Note: the PDK is modified. The flow below ran on IHP SG13G2 with a modified .lib file, in which the cells' delays, pin capacitances and power were randomly rescaled. The results are therefore not those of the original IHP SG13G2. The other PDK files (.lef, .gds, wire RC) are unchanged.

[config.mk]
export PLATFORM = ihp-sg13g2
export DESIGN_NAME = qos_channel_selector
export DESIGN_NICKNAME = d
export VERILOG_FILES = /design/src/rtl/qos_pkg.sv /design/src/rtl/qos_best_pick.sv /design/src/rtl/qos_channel_selector.sv
export SDC_FILE = /design/constraint.sdc
export NUM_CORES = 1
export LEC_CHECK = 0
export ABC_AREA = 1
export BUFFER_PORTS_ARGS = -buffer_cell sg13g2_buf_4
export CAP_MARGIN = 20
export CORE_AREA = 18 18 135 138
export CTS_CLUSTER_SIZE = 4
export DETAILED_ROUTE_END_ITERATION = 6
export DIE_AREA = 0 0 153 156
export LIB_FILES = /design/modified/sg13g2_stdcell_typ_1p20V_25C.lib
export PLACE_DENSITY_LB_ADDON = 0.25
export SLEW_MARGIN = 25
export SYNTH_ARGS = -nofsm -noshare
export SYNTH_HDL_FRONTEND = slang
export SYNTH_HIERARCHICAL = 1
export SYNTH_SLANG_ARGS = --single-unit
[constraint.sdc]
create_clock -name clk -period 3.1 [get_ports clk]
set_input_delay 0.155 -clock clk [delete_from_list [all_inputs] [get_ports clk]]
set_output_delay 0.155 -clock clk [all_outputs]
set_load 0.05 [all_outputs]
[src/rtl/qos_pkg.sv]
// Shared definitions for the QoS channel selector: state encoding,
// reset defaults and priority-list field access.
package qos_pkg;

  typedef enum logic [1:0] {
    ST_FIXED   = 2'd0,
    ST_AUTO    = 2'd1,
    ST_HOLDOFF = 2'd2,
    ST_NONE    = 2'd3
  } state_t;

  localparam logic [7:0] PRIO_DEFAULT = 8'hE4;
  localparam int         NUM_CH       = 4;
  localparam int         PRIO_W       = 2;

  // Channel number held in priority slot idx (slot 0 = highest priority).
  function automatic logic [1:0] prio_field(input logic [7:0] prio, input int idx);
    return prio[idx*PRIO_W +: PRIO_W];
  endfunction

endpackage

[src/rtl/qos_best_pick.sv]
// Picks the highest-priority healthy channel from the 4-entry priority list.
// A channel missing from the list can never be picked; for duplicated
// entries the earliest slot decides.
module qos_best_pick
  import qos_pkg::*;
(
  input  logic [NUM_CH-1:0] healthy,
  input  logic [7:0]        prio,
  output logic [1:0]        best,
  output logic              best_valid
);

  // Scan lowest to highest priority so the highest-priority hit is written last.
  always_comb begin
    best       = '0;
    best_valid = 1'b0;
    for (int i = NUM_CH-1; i >= 0; i--) begin
      if (healthy[prio_field(prio, i)]) begin
        best       = prio_field(prio, i);
        best_valid = 1'b1;
      end
    end
  end

endmodule

[src/rtl/qos_channel_selector.sv]
// QoS channel selector for the TS mux: shadows config on valid_config,
// chooses active_channel (manual / fixed / automatic fallback with
// hold-off against flapping) and generates the periodic error-counter clear.
module qos_channel_selector
  import qos_pkg::*;
#(
  parameter logic [7:0] ERR_THRESH     = 8'd16,
  parameter int         HOLDOFF_CYCLES = 1024,
  parameter int         HOLD_W         = 11
)(
  input  logic        clk,
  input  logic        rst,
  input  logic        valid_config,
  input  logic        fallback_enable,
  input  logic        manual_enable,
  input  logic [1:0]  manual_channel,
  input  logic [7:0]  channel_priority,
  input  logic [19:0] reset_timer,
  input  logic [3:0]  signal_present,
  input  logic [7:0]  error_count_ch0,
  input  logic [7:0]  error_count_ch1,
  input  logic [7:0]  error_count_ch2,
  input  logic [7:0]  error_count_ch3,
  output logic [1:0]  active_channel,
  output logic        switch_pulse,
  output logic        no_healthy,
  output logic        err_clear,
  output logic [1:0]  fsm_state
);

  localparam logic [HOLD_W-1:0] HOLD_LOAD = HOLD_W'(HOLDOFF_CYCLES - 1);

  // Shadowed configuration; the FSM only ever looks at these copies.
  logic        cfg_fallback;
  logic        cfg_manual;
  logic [1:0]  cfg_manual_ch;
  logic [7:0]  cfg_prio;
  logic [19:0] cfg_timer;

  logic [19:0]              win_cnt;
  logic [HOLD_W-1:0]        hold;
  state_t                   state;
  logic [NUM_CH-1:0][7:0]   err;
  logic [NUM_CH-1:0]        healthy;
  logic [1:0]               best;
  logic                     best_valid;
  logic [1:0]               target;

  assign err = {error_count_ch3, error_count_ch2, error_count_ch1, error_count_ch0};

  for (genvar i = 0; i < NUM_CH; i++) begin : g_health
    assign healthy[i] = signal_present[i] && (err[i] < ERR_THRESH);
  end

  qos_best_pick u_best_pick (
    .healthy    (healthy),
    .prio       (cfg_prio),
    .best       (best),
    .best_valid (best_valid)
  );

  assign target    = cfg_manual ? cfg_manual_ch : (!cfg_fallback ? cfg_prio[1:0] : best);
  assign fsm_state = state;

  // Config shadow: capture all config inputs on the valid_config pulse.
  always_ff @(posedge clk or posedge rst) begin
    if (rst) begin
      cfg_fallback  <= 1'b0;
      cfg_manual    <= 1'b0;
      cfg_manual_ch <= 2'd0;
      cfg_prio      <= PRIO_DEFAULT;
      cfg_timer     <= '0;
    end else if (valid_config) begin
      cfg_fallback  <= fallback_enable;
      cfg_manual    <= manual_enable;
      cfg_manual_ch <= manual_channel;
      cfg_prio      <= channel_priority;
      cfg_timer     <= reset_timer;
    end
  end

  // Error window: count 0..timer-1, pulse err_clear on wrap; a config load restarts it.
  always_ff @(posedge clk or posedge rst) begin
    if (rst) begin
      win_cnt   <= '0;
      err_clear <= 1'b0;
    end else if (valid_config || cfg_timer == '0) begin
      win_cnt   <= '0;
      err_clear <= 1'b0;
    end else if (win_cnt == cfg_timer - 20'd1) begin
      win_cnt   <= '0;
      err_clear <= 1'b1;
    end else begin
      win_cnt   <= win_cnt + 20'd1;
      err_clear <= 1'b0;
    end
  end

  // Selection FSM: manual/fixed overrides first, then loss of health, then
  // hold-off timing, then automatic (revertive) switching.
  always_ff @(posedge clk or posedge rst) begin
    if (rst) begin
      state          <= ST_FIXED;
      active_channel <= 2'd0;
      switch_pulse   <= 1'b0;
      no_healthy     <= 1'b0;
      hold           <= '0;
    end else begin
      switch_pulse <= 1'b0;
      if (cfg_manual || !cfg_fallback) begin
        state          <= ST_FIXED;
        no_healthy     <= 1'b0;
        active_channel <= target;
        switch_pulse   <= (target != active_channel);
      end else if (!best_valid) begin
        state      <= ST_NONE;
        no_healthy <= 1'b1;
      end else begin
        no_healthy <= 1'b0;
        case (state)
          // Recovery from no-health: settle in AUTO first, switch on the next evaluation.
          ST_NONE: state <= ST_AUTO;
          ST_HOLDOFF: begin
            if (hold != '0) hold <= hold - HOLD_W'(1);
            if (hold <= HOLD_W'(1)) state <= ST_AUTO;
          end
          default: begin
            if (best != active_channel) begin
              active_channel <= best;
              switch_pulse   <= 1'b1;
              hold           <= HOLD_LOAD;
              state          <= ST_HOLDOFF;
            end else begin
              state <= ST_AUTO;
            end
          end
        endcase
      end
    end
  end

endmodule

[ihp-sg13g2_excerpts/config.mk]
# From ihp-sg13g2/config.mk (excerpt)
# A value set with ?= is a default, which the design's own settings replace.
export DONT_USE_CELLS += \
sg13g2_lgcp_1 \
sg13g2_sighold \
sg13g2_slgcp_1 \
sg13g2_dfrbp_2
export CORE_MARGIN ?= 17.5
export PLACE_DENSITY ?= 0.65
export MIN_ROUTING_LAYER    ?= Metal2
export MAX_ROUTING_LAYER    ?= Metal5
[ihp-sg13g2_excerpts/tech.lef]
# From ihp-sg13g2/lef/sg13g2_tech.lef (excerpt)
LAYER Metal2
  TYPE ROUTING ;
  DIRECTION VERTICAL ;
  PITCH 0.48 ;
  WIDTH 0.20 ;
END Metal2
LAYER Metal3
  TYPE ROUTING ;
  DIRECTION HORIZONTAL ;
  PITCH 0.42 ;
  WIDTH 0.20 ;
END Metal3
LAYER Metal4
  TYPE ROUTING ;
  DIRECTION VERTICAL ;
  PITCH 0.48 ;
  WIDTH 0.20 ;
END Metal4
LAYER Metal5
  TYPE ROUTING ;
  DIRECTION HORIZONTAL ;
  PITCH 0.42 ;
  WIDTH 0.20 ;
END Metal5
# From ihp-sg13g2/lef/sg13g2_stdcell.lef (excerpt)
SITE CoreSite
  CLASS CORE ;
  SIZE 0.48 BY 3.78 ;
END CoreSite
[ihp-sg13g2_excerpts/setRC.tcl]
# From ihp-sg13g2/setRC.tcl (excerpt)
# kohm/um and pF/um, for estimates until the routed wires are extracted.
set_layer_rc -layer Metal2 -resistance 2.53519E-03 -capacitance 1.69121E-04
set_layer_rc -layer Metal3 -resistance 1.54329E-03 -capacitance 1.82832E-04
set_layer_rc -layer Metal4 -resistance 6.31424E-04 -capacitance 1.66454E-04
set_layer_rc -layer Metal5 -resistance 6.84051E-04 -capacitance 8.57431E-05
set_wire_rc -signal -resistance 2.07259E-03 -capacitance 1.73072E-04
set_wire_rc -clock -resistance 2.48603E-03 -capacitance 1.44812E-04
[ihp-sg13g2_excerpts/modified/cells.lib]
/* modified .lib: these are not the original PDK's values */
/* Excerpt of the modified library that the flow read. It holds, for a selection of cell families,
   the type with the most total area after synthesis of the first run. Some cells of the worst setup
   path after synthesis of the first run are included. Delay tables are given for some arcs of that
   path, cut to the rows and columns near its slews and loads. Further tables are examples, with
   their first few index points only. Other cells, attributes and tables are omitted. */
/* /design/modified/sg13g2_stdcell_typ_1p20V_25C.lib (modified) */
library (sg13g2_stdcell_typ_1p20V_25C) {
  delay_model : table_lookup;
  capacitive_load_unit (1,pf);
  leakage_power_unit : "1pW";
  time_unit : "1ns";
  voltage_unit : "1V";
  nom_voltage : 1.2;
  power_lut_template (POWER_7x7ds1) {
    variable_1 : input_transition_time;
    variable_2 : total_output_net_capacitance;
  }
  lu_table_template (TIMING_DELAY_7x7ds1) {
    variable_1 : input_net_transition;
    variable_2 : total_output_net_capacitance;
  }
  power_lut_template (passive_POWER_7x1ds1) {
    variable_1 : input_transition_time;
  }
  cell (sg13g2_a21oi_1) {
    area : 9.072;
    cell_leakage_power : 151.11;
    pin (Y) {
      direction : "output";
      function : "!((A1*A2)+B1)";
      timing () {
        related_pin : "A2";
        timing_sense : negative_unate;
        timing_type : combinational;
        cell_fall (TIMING_DELAY_7x7ds1) {
          index_1 ("0.0186, 0.0966, 0.174, 0.3294");
          index_2 ("0.001, 0.0234");
          values ( \
            "0.0376047, 0.118889", \
            "0.0623717, 0.151001", \
            "0.0786521, 0.178814", \
            "0.101296, 0.224681" \
          );
        }
      }
    }
    pin (A1) {
      direction : "input";
      capacitance : 0.0036167;
      rise_capacitance : 0.0035831;
      fall_capacitance : 0.0036503;
    }
    pin (A2) {
      direction : "input";
      capacitance : 0.00365939;
      rise_capacitance : 0.00371498;
      fall_capacitance : 0.00360379;
    }
    pin (B1) {
      direction : "input";
      capacitance : 0.00345395;
      rise_capacitance : 0.00353856;
      fall_capacitance : 0.00336935;
    }
  }
  cell (sg13g2_and2_1) {
    area : 9.072;
    cell_leakage_power : 191.278;
    pin (X) {
      direction : "output";
      function : "(A*B)";
      timing () {
        related_pin : "A";
        timing_sense : positive_unate;
        timing_type : combinational;
        cell_rise (TIMING_DELAY_7x7ds1) {
          index_1 ("0.0186, 0.0966");
          index_2 ("0.001, 0.0234");
          values ( \
            "0.0735902, 0.149941", \
            "0.109321, 0.186752" \
          );
        }
      }
    }
    pin (A) {
      direction : "input";
      capacitance : 0.00320363;
      rise_capacitance : 0.00320591;
      fall_capacitance : 0.00320133;
    }
    pin (B) {
      direction : "input";
      capacitance : 0.00319551;
      rise_capacitance : 0.00326277;
      fall_capacitance : 0.00312825;
    }
  }
  cell (sg13g2_buf_1) {
    area : 7.2576;
    cell_leakage_power : 120.246;
    pin (X) {
      direction : "output";
      function : "A";
    }
    pin (A) {
      direction : "input";
      capacitance : 0.00303294;
      rise_capacitance : 0.00307226;
      fall_capacitance : 0.00299363;
    }
  }
  cell (sg13g2_buf_16) {
    area : 45.36;
    pin (X) {
      direction : "output";
      function : "A";
      timing () {
        related_pin : "A";
        timing_sense : positive_unate;
        timing_type : combinational;
        cell_rise (TIMING_DELAY_7x7ds1) {
          index_1 ("0.0186, 0.0966, 0.174");
          index_2 ("0.001, 0.3744");
          values ( \
            "0.0604472, 0.140337", \
            "0.101099, 0.182278", \
            "0.127468, 0.210825" \
          );
        }
      }
    }
    pin (A) {
      direction : "input";
      capacitance : 0.0228469;
      rise_capacitance : 0.02323;
      fall_capacitance : 0.0224638;
    }
  }
  cell (sg13g2_dfrbpq_1) {
    area : 48.9888;
    cell_leakage_power : 602.409;
    pin (Q) {
      direction : "output";
      function : "IQ";
      timing () {
        related_pin : "CLK";
        timing_sense : non_unate;
        timing_type : rising_edge;
        cell_fall (TIMING_DELAY_7x7ds1) {
          index_1 ("0.0186, 0.0966, 0.174");
          index_2 ("0.001, 0.0234, 0.039");
          values ( \
            "0.137314, 0.186115, 0.216921", \
            "0.170786, 0.219699, 0.250627", \
            "0.193288, 0.242175, 0.273069" \
          );
        }
      }
    }
    pin (CLK) {
      direction : "input";
      capacitance : 0.00274198;
      rise_capacitance : 0.00293966;
      fall_capacitance : 0.00251136;
      internal_power () {
        rise_power (passive_POWER_7x1ds1) {
          index_1 ("0.0186, 0.0966");
          values ( \
            "0.00740136, 0.00714254" \
          );
        }
      }
    }
    pin (D) {
      direction : "input";
      capacitance : 0.00140542;
      rise_capacitance : 0.00139543;
      fall_capacitance : 0.00141542;
    }
    pin (RESET_B) {
      direction : "input";
      capacitance : 0.00503579;
      rise_capacitance : 0.00504562;
      fall_capacitance : 0.0050276;
    }
    ff (IQ,IQN) {
      clear : "RESET_B'";
      clocked_on : "CLK";
      next_state : "D";
    }
  }
  cell (sg13g2_inv_1) {
    area : 5.4432;
    cell_leakage_power : 45.9923;
    pin (Y) {
      direction : "output";
      function : "!(A)";
      timing () {
        related_pin : "A";
        timing_sense : negative_unate;
        timing_type : combinational;
        cell_rise (TIMING_DELAY_7x7ds1) {
          index_1 ("0.0186, 0.0966, 0.174");
          index_2 ("0.001, 0.0234");
          values ( \
            "0.0160405, 0.0662196", \
            "0.0310701, 0.0993556", \
            "0.0385783, 0.125603" \
          );
        }
      }
      internal_power () {
        related_pin : "A";
        rise_power (POWER_7x7ds1) {
          index_1 ("0.0186, 0.0966");
          index_2 ("0.001, 0.0234, 0.039");
          values ( \
            "0.00142727, 0.00183538, 0.00182977", \
            "0.00142684, 0.0016082, 0.00168026" \
          );
        }
      }
    }
    pin (A) {
      direction : "input";
      capacitance : 0.00412913;
      rise_capacitance : 0.00420365;
      fall_capacitance : 0.00405462;
    }
  }
  cell (sg13g2_mux2_1) {
    area : 18.144;
    cell_leakage_power : 270.973;
    pin (X) {
      direction : "output";
      function : "(!S*A0)+(S*A1)";
      timing () {
        related_pin : "A0";
        timing_sense : positive_unate;
        timing_type : combinational;
        cell_rise (TIMING_DELAY_7x7ds1) {
          index_1 ("0.0186, 0.0966");
          index_2 ("0.001, 0.0234, 0.039");
          values ( \
            "0.104979, 0.198819, 0.257803", \
            "0.152169, 0.246451, 0.305563" \
          );
        }
      }
    }
    pin (A0) {
      direction : "input";
      capacitance : 0.00308641;
      rise_capacitance : 0.00313354;
      fall_capacitance : 0.00303927;
    }
    pin (A1) {
      direction : "input";
      capacitance : 0.00320192;
      rise_capacitance : 0.00324886;
      fall_capacitance : 0.00315498;
    }
    pin (S) {
      direction : "input";
      capacitance : 0.00560584;
      rise_capacitance : 0.00565721;
      fall_capacitance : 0.00555447;
    }
  }
  cell (sg13g2_nand2_1) {
    area : 7.2576;
    cell_leakage_power : 99.9321;
    pin (Y) {
      direction : "output";
      function : "!(A*B)";
      internal_power () {
        related_pin : "B";
        rise_power (POWER_7x7ds1) {
          index_1 ("0.0186, 0.0966");
          index_2 ("0.001, 0.0234, 0.039");
          values ( \
            "0.00151534, 0.00162995, 0.00161078", \
            "0.00139683, 0.0015242, 0.00152824" \
          );
        }
      }
    }
    pin (A) {
      direction : "input";
      capacitance : 0.00357855;
      rise_capacitance : 0.00363027;
      fall_capacitance : 0.00352683;
    }
    pin (B) {
      direction : "input";
      capacitance : 0.00369287;
      rise_capacitance : 0.00383908;
      fall_capacitance : 0.00354665;
    }
  }
  cell (sg13g2_nand3_1) {
    area : 9.072;
    pin (Y) {
      direction : "output";
      function : "!(A*B*C)";
      timing () {
        related_pin : "A";
        timing_sense : negative_unate;
        timing_type : combinational;
        cell_fall (TIMING_DELAY_7x7ds1) {
          index_1 ("0.0186, 0.0966");
          index_2 ("0.001, 0.0234");
          values ( \
            "0.047444, 0.194662", \
            "0.0749742, 0.234447" \
          );
        }
      }
    }
    pin (A) {
      direction : "input";
      capacitance : 0.00357091;
      rise_capacitance : 0.00361552;
      fall_capacitance : 0.00352631;
    }
    pin (B) {
      direction : "input";
      capacitance : 0.00373177;
      rise_capacitance : 0.00386249;
      fall_capacitance : 0.00360105;
    }
    pin (C) {
      direction : "input";
      capacitance : 0.00369417;
      rise_capacitance : 0.00384431;
      fall_capacitance : 0.00354403;
    }
  }
  cell (sg13g2_nor2_1) {
    area : 7.2576;
    cell_leakage_power : 53.071;
    pin (Y) {
      direction : "output";
      function : "!(A+B)";
      timing () {
        related_pin : "A";
        timing_sense : negative_unate;
        timing_type : combinational;
        cell_rise (TIMING_DELAY_7x7ds1) {
          index_1 ("0.0186, 0.0966");
          index_2 ("0.001, 0.0234, 0.039");
          values ( \
            "0.0587271, 0.242084, 0.367774", \
            "0.0918548, 0.285656, 0.411769" \
          );
        }
      }
    }
    pin (A) {
      direction : "input";
      capacitance : 0.00386166;
      rise_capacitance : 0.00382547;
      fall_capacitance : 0.00389786;
    }
    pin (B) {
      direction : "input";
      capacitance : 0.00370721;
      rise_capacitance : 0.00380082;
      fall_capacitance : 0.00361358;
    }
  }
  cell (sg13g2_o21ai_1) {
    area : 9.072;
    cell_leakage_power : 91.1808;
    pin (Y) {
      direction : "output";
      function : "!((A1+A2)*B1)";
      timing () {
        related_pin : "A2";
        timing_sense : negative_unate;
        timing_type : combinational;
        cell_rise (TIMING_DELAY_7x7ds1) {
          index_1 ("0.0186, 0.0966, 0.174, 0.3294, 0.6408");
          index_2 ("0.001, 0.0234");
          values ( \
            "0.0438629, 0.162273", \
            "0.065923, 0.188994", \
            "0.0814065, 0.215096", \
            "0.103745, 0.263619", \
            "0.136713, 0.34109" \
          );
        }
      }
    }
    pin (A1) {
      direction : "input";
      capacitance : 0.00451788;
      rise_capacitance : 0.004642;
      fall_capacitance : 0.00439375;
    }
    pin (A2) {
      direction : "input";
      capacitance : 0.0044764;
      rise_capacitance : 0.0047269;
      fall_capacitance : 0.0042259;
    }
    pin (B1) {
      direction : "input";
      capacitance : 0.0043009;
      rise_capacitance : 0.00442149;
      fall_capacitance : 0.00418032;
    }
  }
  cell (sg13g2_or3_1) {
    area : 12.7008;
    cell_leakage_power : 169.473;
    pin (X) {
      direction : "output";
      function : "(A+B+C)";
    }
    pin (A) {
      direction : "input";
      capacitance : 0.00316496;
      rise_capacitance : 0.00317787;
      fall_capacitance : 0.00315207;
    }
    pin (B) {
      direction : "input";
      capacitance : 0.00308371;
      rise_capacitance : 0.00312854;
      fall_capacitance : 0.00303887;
    }
    pin (C) {
      direction : "input";
      capacitance : 0.00293176;
      rise_capacitance : 0.00304926;
      fall_capacitance : 0.00281427;
    }
  }
  cell (sg13g2_or4_1) {
    area : 14.5152;
    pin (X) {
      direction : "output";
      function : "(A+B+C+D)";
      timing () {
        related_pin : "D";
        timing_sense : positive_unate;
        timing_type : combinational;
        cell_fall (TIMING_DELAY_7x7ds1) {
          index_1 ("0.0186, 0.0966");
          index_2 ("0.001, 0.0234");
          values ( \
            "0.104131, 0.168305", \
            "0.123266, 0.187702" \
          );
        }
      }
    }
    pin (A) {
      direction : "input";
      capacitance : 0.00315718;
      rise_capacitance : 0.00317324;
      fall_capacitance : 0.00314111;
    }
    pin (B) {
      direction : "input";
      capacitance : 0.00304652;
      rise_capacitance : 0.00308935;
      fall_capacitance : 0.00300371;
    }
    pin (C) {
      direction : "input";
      capacitance : 0.00300656;
      rise_capacitance : 0.00306875;
      fall_capacitance : 0.00294437;
    }
    pin (D) {
      direction : "input";
      capacitance : 0.00290639;
      rise_capacitance : 0.00303362;
      fall_capacitance : 0.00277917;
    }
  }
  cell (sg13g2_xnor2_1) {
    area : 14.5152;
    cell_leakage_power : 177.238;
    pin (Y) {
      direction : "output";
      function : "!(A^B)";
      timing () {
        related_pin : "A";
        timing_sense : non_unate;
        timing_type : combinational;
        cell_rise (TIMING_DELAY_7x7ds1) {
          index_1 ("0.0186, 0.0966");
          index_2 ("0.001, 0.0234");
          values ( \
            "0.056028, 0.192007", \
            "0.0843959, 0.22514" \
          );
        }
      }
    }
    pin (A) {
      direction : "input";
      capacitance : 0.00837647;
      rise_capacitance : 0.00842592;
      fall_capacitance : 0.00832701;
    }
    pin (B) {
      direction : "input";
      capacitance : 0.00758158;
      rise_capacitance : 0.00761332;
      fall_capacitance : 0.00754984;
    }
  }
}
# results with the modified .lib
* The excerpt's cells in the synthesized netlist of the first run *
instances and area
  cell                           number  total area (µm²)
  dfrbpq_1                       70      3429.2
  nand2_1                        99      718.5
  inv_1                          102     555.2
  o21ai_1                        56      508.0
  a21oi_1                        51      462.7
  mux2_1                         16      290.3
  nand3_1                        27      244.9
  or3_1                          17      215.9
  or4_1                          8       116.1
  xnor2_1                        5       72.6
  buf_1                          8       58.1
  nor2_1                         8       58.1
  buf_16                         1       45.4
  and2_1                         1       9.1
  types not in the excerpt (12)  82      879.8
  total                          551     7663.9

* Worst setup path after synthesis of the first run, arc by arc *
Ideal clock, no wire load.

start of the path
  path type = reg-to-reg
  clock arrival at the launching flip-flop = 0.0000 ns

arc by arc
  cell      pins    edges       input transition (ns)  output load (pF)  cell delay (ns)  arrival at the output (ns)
  dfrbpq_1  CLK->Q  rise->fall  0.0000                 0.0266            0.1844           0.1844
  or3_1     A->X    fall->fall  0.0785                 0.0142            0.1464           0.3309
  or4_1     D->X    fall->fall  0.0502                 0.0048            0.1226           0.4535
  buf_4     A->X    fall->fall  0.0353                 0.0205            0.0907           0.5442
  or4_1     D->X    fall->fall  0.0336                 0.0048            0.1186           0.6628
  buf_4     A->X    fall->fall  0.0353                 0.0170            0.0881           0.7509
  or4_1     D->X    fall->fall  0.0309                 0.0048            0.1179           0.8688
  buf_4     A->X    fall->fall  0.0353                 0.0245            0.0938           0.9626
  or4_1     D->X    fall->fall  0.0367                 0.0048            0.1193           1.0819
  buf_4     A->X    fall->fall  0.0353                 0.0230            0.0926           1.1745
  inv_2     A->Y    fall->rise  0.0355                 0.0108            0.0287           1.2032
  nand3_1   A->Y    rise->fall  0.0252                 0.0177            0.1606           1.3638
  o21ai_1   A2->Y   fall->rise  0.1815                 0.0076            0.1221           1.4859
  a21oi_1   A2->Y   rise->fall  0.0991                 0.0040            0.0750           1.5610
  inv_1     A->Y    fall->rise  0.0450                 0.0070            0.0363           1.5973
  nand2_2   A->Y    rise->fall  0.0323                 0.0062            0.0467           1.6440
  or3_1     B->X    fall->fall  0.0378                 0.0042            0.1079           1.7520
  o21ai_1   A2->Y   fall->rise  0.0281                 0.0117            0.1032           1.8552
  buf_8     A->X    rise->rise  0.1130                 0.0551            0.1301           1.9853
  buf_16    A->X    rise->rise  0.0477                 0.0660            0.0896           2.0749
  a21oi_1   B1->Y   rise->fall  0.0340                 0.0014            0.0238           2.0987

end of the path
  data arrival time = 2.0987 ns
  data required time = 2.9914 ns
  path slack = 0.8928 ns

# results with the modified .lib
==> flow_summary.ini, run 1 <==
[synthesis]
syn_nets = 622
synthesis.area_um2 = 7664
synth.avg_cell_area_um2 = 13.91
yosys_warnings = 4
synth_cell_types = 26
seq_area_frac_synth = 0.4475
ys_ff_latch = 70
syn_inst = 551

[place]
place_hpwl_um = 10520
place.gp.congestion = 0.5296
io_buffers = 61
placed_area_um2 = 8524

[hold_path]
min_path_cells = 2
hp-class = in2reg

[sta]
setup_violations = 0
layout_min_cycle_time_ns = 2.556
fin_skew_ns = 0.006462
fmax_mhz = 391.2
post-route-period-util = 0.8247
finalHoldViolations = 0
drv_slew = 0
worst_slew_pin_slew_ns = 0.6138
rsz0062_at_grt = no
drv_fanout = 1
setup_tns_ns = 0
whs_ns = 0.03325
max_slew_margin = 0.7552

[detailed_routing]
first_pass_iters = 4
wl_per_cell_um = 20.57
vias = 3916
antenna_left = 0
drc = 0
initialDrtViolationCount = 282
routed_wl_um = 14030
viasPerCell = 5.742

[power_and_ir_drop]
p_sw_uw = 560.6
power.total_uw = 1918
seq_power_share = 0.483
vdd_drop_max_uv = 3615
p_int_uw = 1357
switching_share = 0.2923
power_frac_comb = 0.191
clkPwrFrac = 0.326
power_density_nw_per_um2 = 200.6
p_leak_uw = 0.2979

[outcome]
violations = fanout limit
run_status = finished, violations left

[worst_setup_path]
worstPathRequired_ns = 3.40
crit_fanout = 7
critPathArrivalTime_ns = 2.86
ff2ff_setup_slack_ns = 0.54
worstRegToRegCells = 14
setup.worst_path.end_class = register
crit_path_start_kind = register
critPathKind = reg2reg

[clock_tree]
clkLatencyLatePin_ns = 0.41
cts_sinks = 70
root_buffer = buf_4
cts_tree = built
h-tree-depth = 4
cts_made_buffers = 17
clockBufferDepth = 2
clk_pin_slew_ns = 0.04
cts_setup_buffers = 0

[layout]
drive_above_1_share = 0.1716
final_util = 0.6995
synthToLayoutAreaGrowth_pct = 24.74
postLayoutCellArea_um2 = 9560
n_antenna_cell = 0
nets = 745

[floorplanning]
io_pins = 78
num_rows = 31
die_area_um2 = 23870
coreArea_um2 = 13670
die_w_um = 153
tapCellCount = 0
dieHeight_um = 156
initial_core_util = 0.5607

[job]
maxCapViolCount = 0

[global_routing]
track_usage = 0.08413
grt_max_degree = 17
grt_pass1_wl_um = 23490
grt_overflow = 0
antenna_found_initial = 0
grt_pass1_vias = 3855
==> sequential cells by signal, summed over array words and instances (netlist names) <==
| signal | cells |
|---|---|
| cfg_timer | 20 |
| win_cnt | 20 |
| hold | 11 |
| cfg_prio | 8 |
| active_channel | 2 |
| cfg_manual_ch | 2 |
| fsm_state | 2 |
| cfg_fallback | 1 |
| cfg_manual | 1 |
| err_clear | 1 |
| no_healthy | 1 |
| switch_pulse | 1 |
==> critical path, cell delays in order, from the launching register on <==
cell and delay [ns]:
dfrbpq_1 0.21, or3_1 0.16, or4_1 0.19, or4_1 0.19
or4_1 0.21, or4_1 0.20, inv_2 0.04, nand4_1 0.23
inv_1 0.06, nand3_1 0.16, nand3_1 0.10, nand2_2 0.08
o21ai_1 0.27, buf_1 0.27, a21oi_1 0.07
==> layout make-up <==
cell class	instances	area (um^2)
fill	616	4108
timing repair buffer	118	1617
multi-input combinational	355	3415
inverter	112	635.0
sequential	70	3429
clock buffer	27	464.5
==> layer usage <==
layer / track usage / part of all wire / wire length (um)
Metal2: 0.2374 / 0.58 / 8124
Metal3: 0.1148 / 0.39 / 5431
Metal4: 0.001773 / 0.034 / 476
Metal5: 0 / 0 / 0
==> cell usage in the layout (no fill, tap or decap), types with 19 or more instances in the layout <==
cell type	n
inv_1	102
nand2_1	99
dfrbpq_1	70
buf_4	62
o21ai_1	56
a21oi_1	51
dlygate4sd3_1	35
buf_1	32
nand3_1	27
nand2_2	20
nand2b_1	19
==> Yosys cell counts (all sizes together) <==
cell    count  area [um^2]
nand3      27        244.9
mux2       16        290.3
xnor2       5        72.58
and2        1        9.072
xor2        1        14.52
a22oi       4        43.39
or2         7        63.50
nand2b     19        172.4
o21ai      56        508.0
nor4        4        43.55
inv       112        635.0
nand2     119        936.2
dfrbpq     70         3429
nor2        8        58.06
buf        14        185.1
a21oi      60        593.3
or3        17        215.9
or4         8        116.1
nand4       3        32.66
==> kinds of logic after synthesis <==
logic type,Yosys count,share of synthesized area
DFF,70,0.4475
xor gates and xnor gates,6,0.01136
buffers and inverters,126,0.1070
AOI/OAI and AO/OA,120,0.1494
and+or+nand+nor,213,0.2469
muxes,16,0.03788
==> power by group through the flow <==
| stage | clock [uW] | sequential [uW] | combinational, uW |
|---|---|---|---|
| final | 625 | 927 | 367 |
| after global routing | 675 | 934 | 401 |
| after CTS | 637 | 926 | 362 |
| after detailed placement | 0 | 935 | 334 |
| after global placement | 0 | 931 | 319 |
| after floorplan | 0 | 956 | 202 |
==> through the flow <==
step,cells,setup WS [ns]
finish,682,0.5436
global route,682,0.3061
CTS,682,0.5105
detailed placement,620,0.5539
global placement,620,0.6088
floorplan,551,0.8928
==> worst paths after layout <==
| kind | startpoint | end |
|---|---|---|
| max in group asynchronous | rst | cfg_timer[13] |
| hold / removal | valid_config | cfg_timer[10] |
| setup / recovery | cfg_timer[1] | win_cnt[19] |
| min in group asynchronous | rst | win_cnt[3] |
| hold reg to reg | cfg_manual_ch[1] | cfg_manual_ch[1] |
| setup reg to reg | cfg_timer[1] | win_cnt[19] |
==> what timing repair did <==
action                    CTS  global route
resized for setup           0             0
hold endpoints to repair   35             0
hold buffers               35             0
Note: power is estimated with default switching activity, not from simulation.
==> inputs of run 2 (changes only) <==
--- a/config.mk
+++ b/config.mk
@@ -8,10 +8,10 @@
 export ABC_AREA = 1
 export BUFFER_PORTS_ARGS = -buffer_cell sg13g2_buf_4
 export CAP_MARGIN = 20
-export CORE_AREA = 18 18 135 138
+export CORE_AREA = 18 18 141 144
 export CTS_CLUSTER_SIZE = 4
 export DETAILED_ROUTE_END_ITERATION = 6
-export DIE_AREA = 0 0 153 156
+export DIE_AREA = 0 0 159 162
 export LIB_FILES = /design/modified/sg13g2_stdcell_typ_1p20V_25C.lib
 export PLACE_DENSITY_LB_ADDON = 0.25
 export SLEW_MARGIN = 25
==> constraint.sdc (replaced) <==
create_clock -name clk -period 2.24 [get_ports clk]
set_input_delay 0.112 -clock clk [delete_from_list [all_inputs] [get_ports clk]]
set_output_delay 0.112 -clock clk [all_outputs]
set_load 0.05 [all_outputs]
# results with the modified .lib
==> flow_summary.ini, run 2 (synthesis gave the netlist of run 1 again) <==
[detailed_routing]
viasPerCell = 5.425
antenna_left = 0
initialDrtViolationCount = 220
wl_per_cell_um = 19.42
routed_wl_um = 13920
vias = 3890
first_pass_iters = 4
drc = 0

[power_and_ir_drop]
power.total_uw = 2642
power_frac_comb = 0.192
clkPwrFrac = 0.325
p_leak_uw = 0.3582
power_density_nw_per_um2 = 267.7
p_int_uw = 1884
switching_share = 0.2868
seq_power_share = 0.483
vdd_drop_max_uv = 8271
p_sw_uw = 757.7

[global_routing]
grt_pass1_vias = 3845
antenna_found_initial = 0
grt_overflow = 0
grt_max_degree = 17
track_usage = 0.07606
grt_pass1_wl_um = 23000

[worst_setup_path]
crit_path_start_kind = register
crit_fanout = 3
cpMostUsedCell = nand2_2
crit_path_start = win_cnt[0]
critPathKind = reg2reg
critPathArrivalTime_ns = 2.43
setup.worst_path.end_class = register
worstPathRequired_ns = 2.55
slowest_delay_ns = 0.18
ff2ff_setup_slack_ns = 0.12
crit_slowest_cell = dfrbpq_2
r2r_start = win_cnt[0]

[floorplanning]
coreArea_um2 = 15270
die_w_um = 159
io_pins = 78
dieHeight_um = 162
die_area_um2 = 25760
tapCellCount = 0
num_rows = 33
initial_core_util = 0.5020

[sta]
fmax_mhz = 472.4
worst_slew_pin_slew_ns = 0.4536
setup_violations = 0
post-route-period-util = 0.9451
rsz0062_at_grt = yes
drv_slew = 0
layout_min_cycle_time_ns = 2.117
drv_fanout = 1
fin_skew_ns = 0.01093
max_slew_margin = 0.8191
finalHoldViolations = 0

[layout]
register_area_um2 = 3431
fillCellCount = 759
layout_commonest_cell = nand2_1
multi_input_area_um2 = 3415
nets = 780
final_util = 0.6463
drive_above_1_share = 0.1897
final_cell_mix = nand2_1 (99), inv_1 (93), dfrbpq_1 (69)
n_antenna_cell = 0
largestRegisters = cfg_timer x20, win_cnt x20, hold x11
synthToLayoutAreaGrowth_pct = 28.76

[hold_path]
hp-class = in2reg
min-delay-start = valid_config

[job]
maxCapViolCount = 0

[clock_tree]
cts_made_buffers = 17
root_buffer = buf_4
h-tree-depth = 4
cts_tree = built
cts_sinks = 70
clk_pin_slew_ns = 0.04
clkLatencyLatePin_ns = 0.41
clockBufferDepth = 2

[outcome]
run_status = finished, violations left
violations = fanout limit

[place]
place_hpwl_um = 10410
io_buffers = 61
place.gp.congestion = 0.5033
==> run 2: critical path, delay by kind of cell, from the launching register on <==
family | cells | cell delay, ns
buf+inv | 15 | 0.66
compound gates | 2 | 0.14
flops | 1 | 0.18
simple gates | 15 | 1.03
==> run 2: final timing paths <==
| path | endpoint | cells past startpoint |
|---|---|---|
| min in group asynchronous | win_cnt[3] | 3 |
| setup / recovery | win_cnt[19] | 32 |
| setup reg to reg | win_cnt[19] | 32 |
| max in group asynchronous | hold[8] | 5 |
| hold reg to reg | hold[2] | 2 |
| hold / removal | err_clear | 5 |
==> run 2: routing by layer <==
layer	GRT usage	routed length, um	vias up
Metal4	0	346	0
Metal2	0.2081	8032	1675
Metal3	0.1093	5544	53
Metal5	0	0	-
Metal1	-	-	2162
==> run 2: power groups by stage <==
stage	combinational, uW	sequential [uW]	clock (uW)
global route	566	1290	928
finish	508	1280	857
detailed placement	468	1290	0
floorplan	279	1320	0
CTS	504	1280	880
global placement	454	1280	0
==> run 2: stage by stage <==
| step | hold WS (ns) | setup TNS [ns] | worst slack (ns) | cells | instance area (um^2) |
|---|---|---|---|---|---|
| 2_1_floorplan | 0.1713 | 0 | 0.03277 | 551 | 7664 |
| 5_1_grt | 0.05134 | -0.1509 | -0.1099 | 717 | 9869 |
| 6_report | 0.04775 | 0 | 0.1230 | 717 | 9869 |
| 4_1_cts | 0.03944 | 0 | 0.003750 | 695 | 9660 |
| 3_5_place_dp | 0.2497 | 0 | 0.001959 | 632 | 8617 |
| 3_3_place_gp | 0.2479 | 0 | 0.06462 | 632 | 8617 |
==> run 2: layout make-up <==
class                      count  share of cell area
clock buffer                  27             0.04707
inverter                     112             0.06600
multi-input combinational    355              0.3460
timing repair buffer         153              0.1932
sequential                    70              0.3477
==> run 2: repair_timing <==
| action | 4_1_cts | 5_1_grt |
|---|---|---|
| hold buffers | 35 | 0 |
| pin swaps | 0 | 2 |
| endpoints found under the setup margin | 1 | 19 |
| gates resized for setup | 0 | 15 |
| setup buffers | 1 | 23 |
| endpoints found under the hold margin | 34 | 0 |
==> inputs of run 3 (changes only) <==
==> constraint.sdc (replaced) <==
create_clock -name clk -period 2.24 [get_ports clk]
set_input_delay 0.448 -clock clk [delete_from_list [all_inputs] [get_ports clk]]
set_output_delay 0.448 -clock clk [all_outputs]
set_load 0.05 [all_outputs]
# results with the modified .lib
==> flow_summary.ini, run 3 (synthesis gave the netlist of run 1 again) <==
[worst_setup_path]
critPathArrivalTime_ns = 2.45
crit_slowest_cell = buf_4
setup.worst_path.end_class = register
crit_path_start_kind = register
worstPathRequired_ns = 2.55
crit_fanout = 7
timing.rr.end = win_cnt[2]
cpMostUsedCell = or4_1
critPathKind = reg2reg
path_depth = 15
cp_num_buf_inv = 3
crit_path_start = cfg_timer[1]
worstRegToRegCells = 15
ff2ff_setup_slack_ns = 0.09
path_cells = or3_1 -> or4_1 -> or4_1 -> or4_1 -> or4_1 -> inv_2 -> nand3_1 -> buf_1 -> or3_1 -> nand3_1 -> nand2_2 -> or3_1 -> o21ai_1 -> buf_4 -> a21oi_1
slowest_delay_ns = 0.20
r2r_start = cfg_timer[1]
crit_path_end = win_cnt[2]
cpLargestDelayFamily = simple AND/OR/NAND/NOR gates

[place]
placed_area_um2 = 8820
dp.cells = 657
place_hpwl_um = 10850
place.gp.congestion = 0.5064
io_buffers = 61

[detailed_routing]
drc = 0
first_pass_iters = 4
vias = 3823
routed_wl_um = 13630
viasPerCell = 5.485
antenna_left = 0
initialDrtViolationCount = 198
wl_per_cell_um = 19.56

[layout]
layout_commonest_cell = nand2_1
n_antenna_cell = 0
synthToLayoutAreaGrowth_pct = 22.92
nets = 760
postLayoutCellArea_um2 = 9420
final_cell_mix = nand2_1 (99), inv_1 (93), buf_1 (74)
largestRegisters = cfg_timer x20, win_cnt x20, hold x11
drive_above_1_share = 0.1994
stdcell_count = 697

[sta]
whs_ns = 0.1694
drv_fanout = 1
drv_slew = 0
setup_tns_ns = 0
post-route-period-util = 0.9579
fmax_mhz = 466.0
finalHoldViolations = 0
max_slew_margin = 0.8610
layout_min_cycle_time_ns = 2.146
rsz0062_at_grt = yes
worst_slew_pin_slew_ns = 0.3484
setup_violations = 0
fin_skew_ns = 0.004225

[floorplanning]
initial_core_util = 0.5020
die_w_um = 159
num_rows = 33
die_area_um2 = 25760
tapCellCount = 0
dieHeight_um = 162
coreArea_um2 = 15270
io_pins = 78

[clock_tree]
clockBufferDepth = 2
root_buffer = buf_4
clk_pin_slew_ns = 0.04
h-tree-depth = 4
cts_tree = built
cts_sinks = 70
cts_made_buffers = 17
clkLatencyLatePin_ns = 0.41

[hold_path]
hp-class = in2reg

[global_routing]
grt_pass1_vias = 3814
antenna_found_initial = 0
grt_pass1_wl_um = 22430
grt_overflow = 0
track_usage = 0.07488
grt_max_degree = 17

[power_and_ir_drop]
power_density_nw_per_um2 = 279.4
power.total_uw = 2632
vdd_drop_max_uv = 5543
p_leak_uw = 0.3656

[job]
maxCapViolCount = 0

[outcome]
violations = fanout limit
run_status = finished, violations left
## run 3: changes by cell type in the layout (fill, tap and decap cells not counted), sizes merged
cell / previous run / this run
dlygate4sd3: 35 / 0
buf: 145 / 160
## run 3: area by class of cell
type	instances	area (um^2)
Inverter	112	651.4
Timing Repair Buffer	133	1433
Clock buffer	27	464.5
Multi-Input combinational cell	355	3436
Fill cell	800	5848
Sequential cell	70	3435
## run 3: layer usage
metal | global-route usage | routed length [um] | vias to the layer above | part of all wire
Metal5 | 0 | 27 | - | 0.0020
Metal4 | 0.0003579 | 253 | 6 | 0.019
Metal3 | 0.1127 | 5618 | 81 | 0.41
Metal2 | 0.1977 | 7731 | 1628 | 0.57
Metal1 | - | - | 2108 | -
## run 3: power breakdown
group | total, uW | switching [uW] | internal (uW)
Combinational | 483 | 313 | 170
Sequential | 1280 | 70.2 | 1210
Clock | 869 | 386 | 483
Total | 2630 | 769 | 1860
## run 3: worst min path at each step
stage	startpoint	end	slack [ns]	cells past startpoint
final	channel_priority[5]	cfg_prio[5]	0.17	2
after global routing	channel_priority[2]	cfg_prio[2]	0.13	2
after CTS	channel_priority[5]	cfg_prio[5]	0.15	2
after detailed placement	cfg_manual_ch[0]	cfg_manual_ch[0]	0.25	2
after global placement	hold[7]	hold[7]	0.24	2
after floorplan	hold[10]	hold[10]	0.23	2
## run 3: stage by stage
stage | utilization | setup WS (ns)
6_report | 0.6170 | 0.09423
3_3_place_gp | 0.5777 | 0.03565
4_1_cts | 0.6081 | 0.02257
3_5_place_dp | 0.5777 | -0.05219
5_1_grt | 0.6170 | -0.08614
2_1_floorplan | - | 0.01362
## run 3: what timing repair did
item	CTS	global route
setup buffers	0	13
resized for setup	0	19
hold buffers	0	0
setup endpoints to repair	0	19
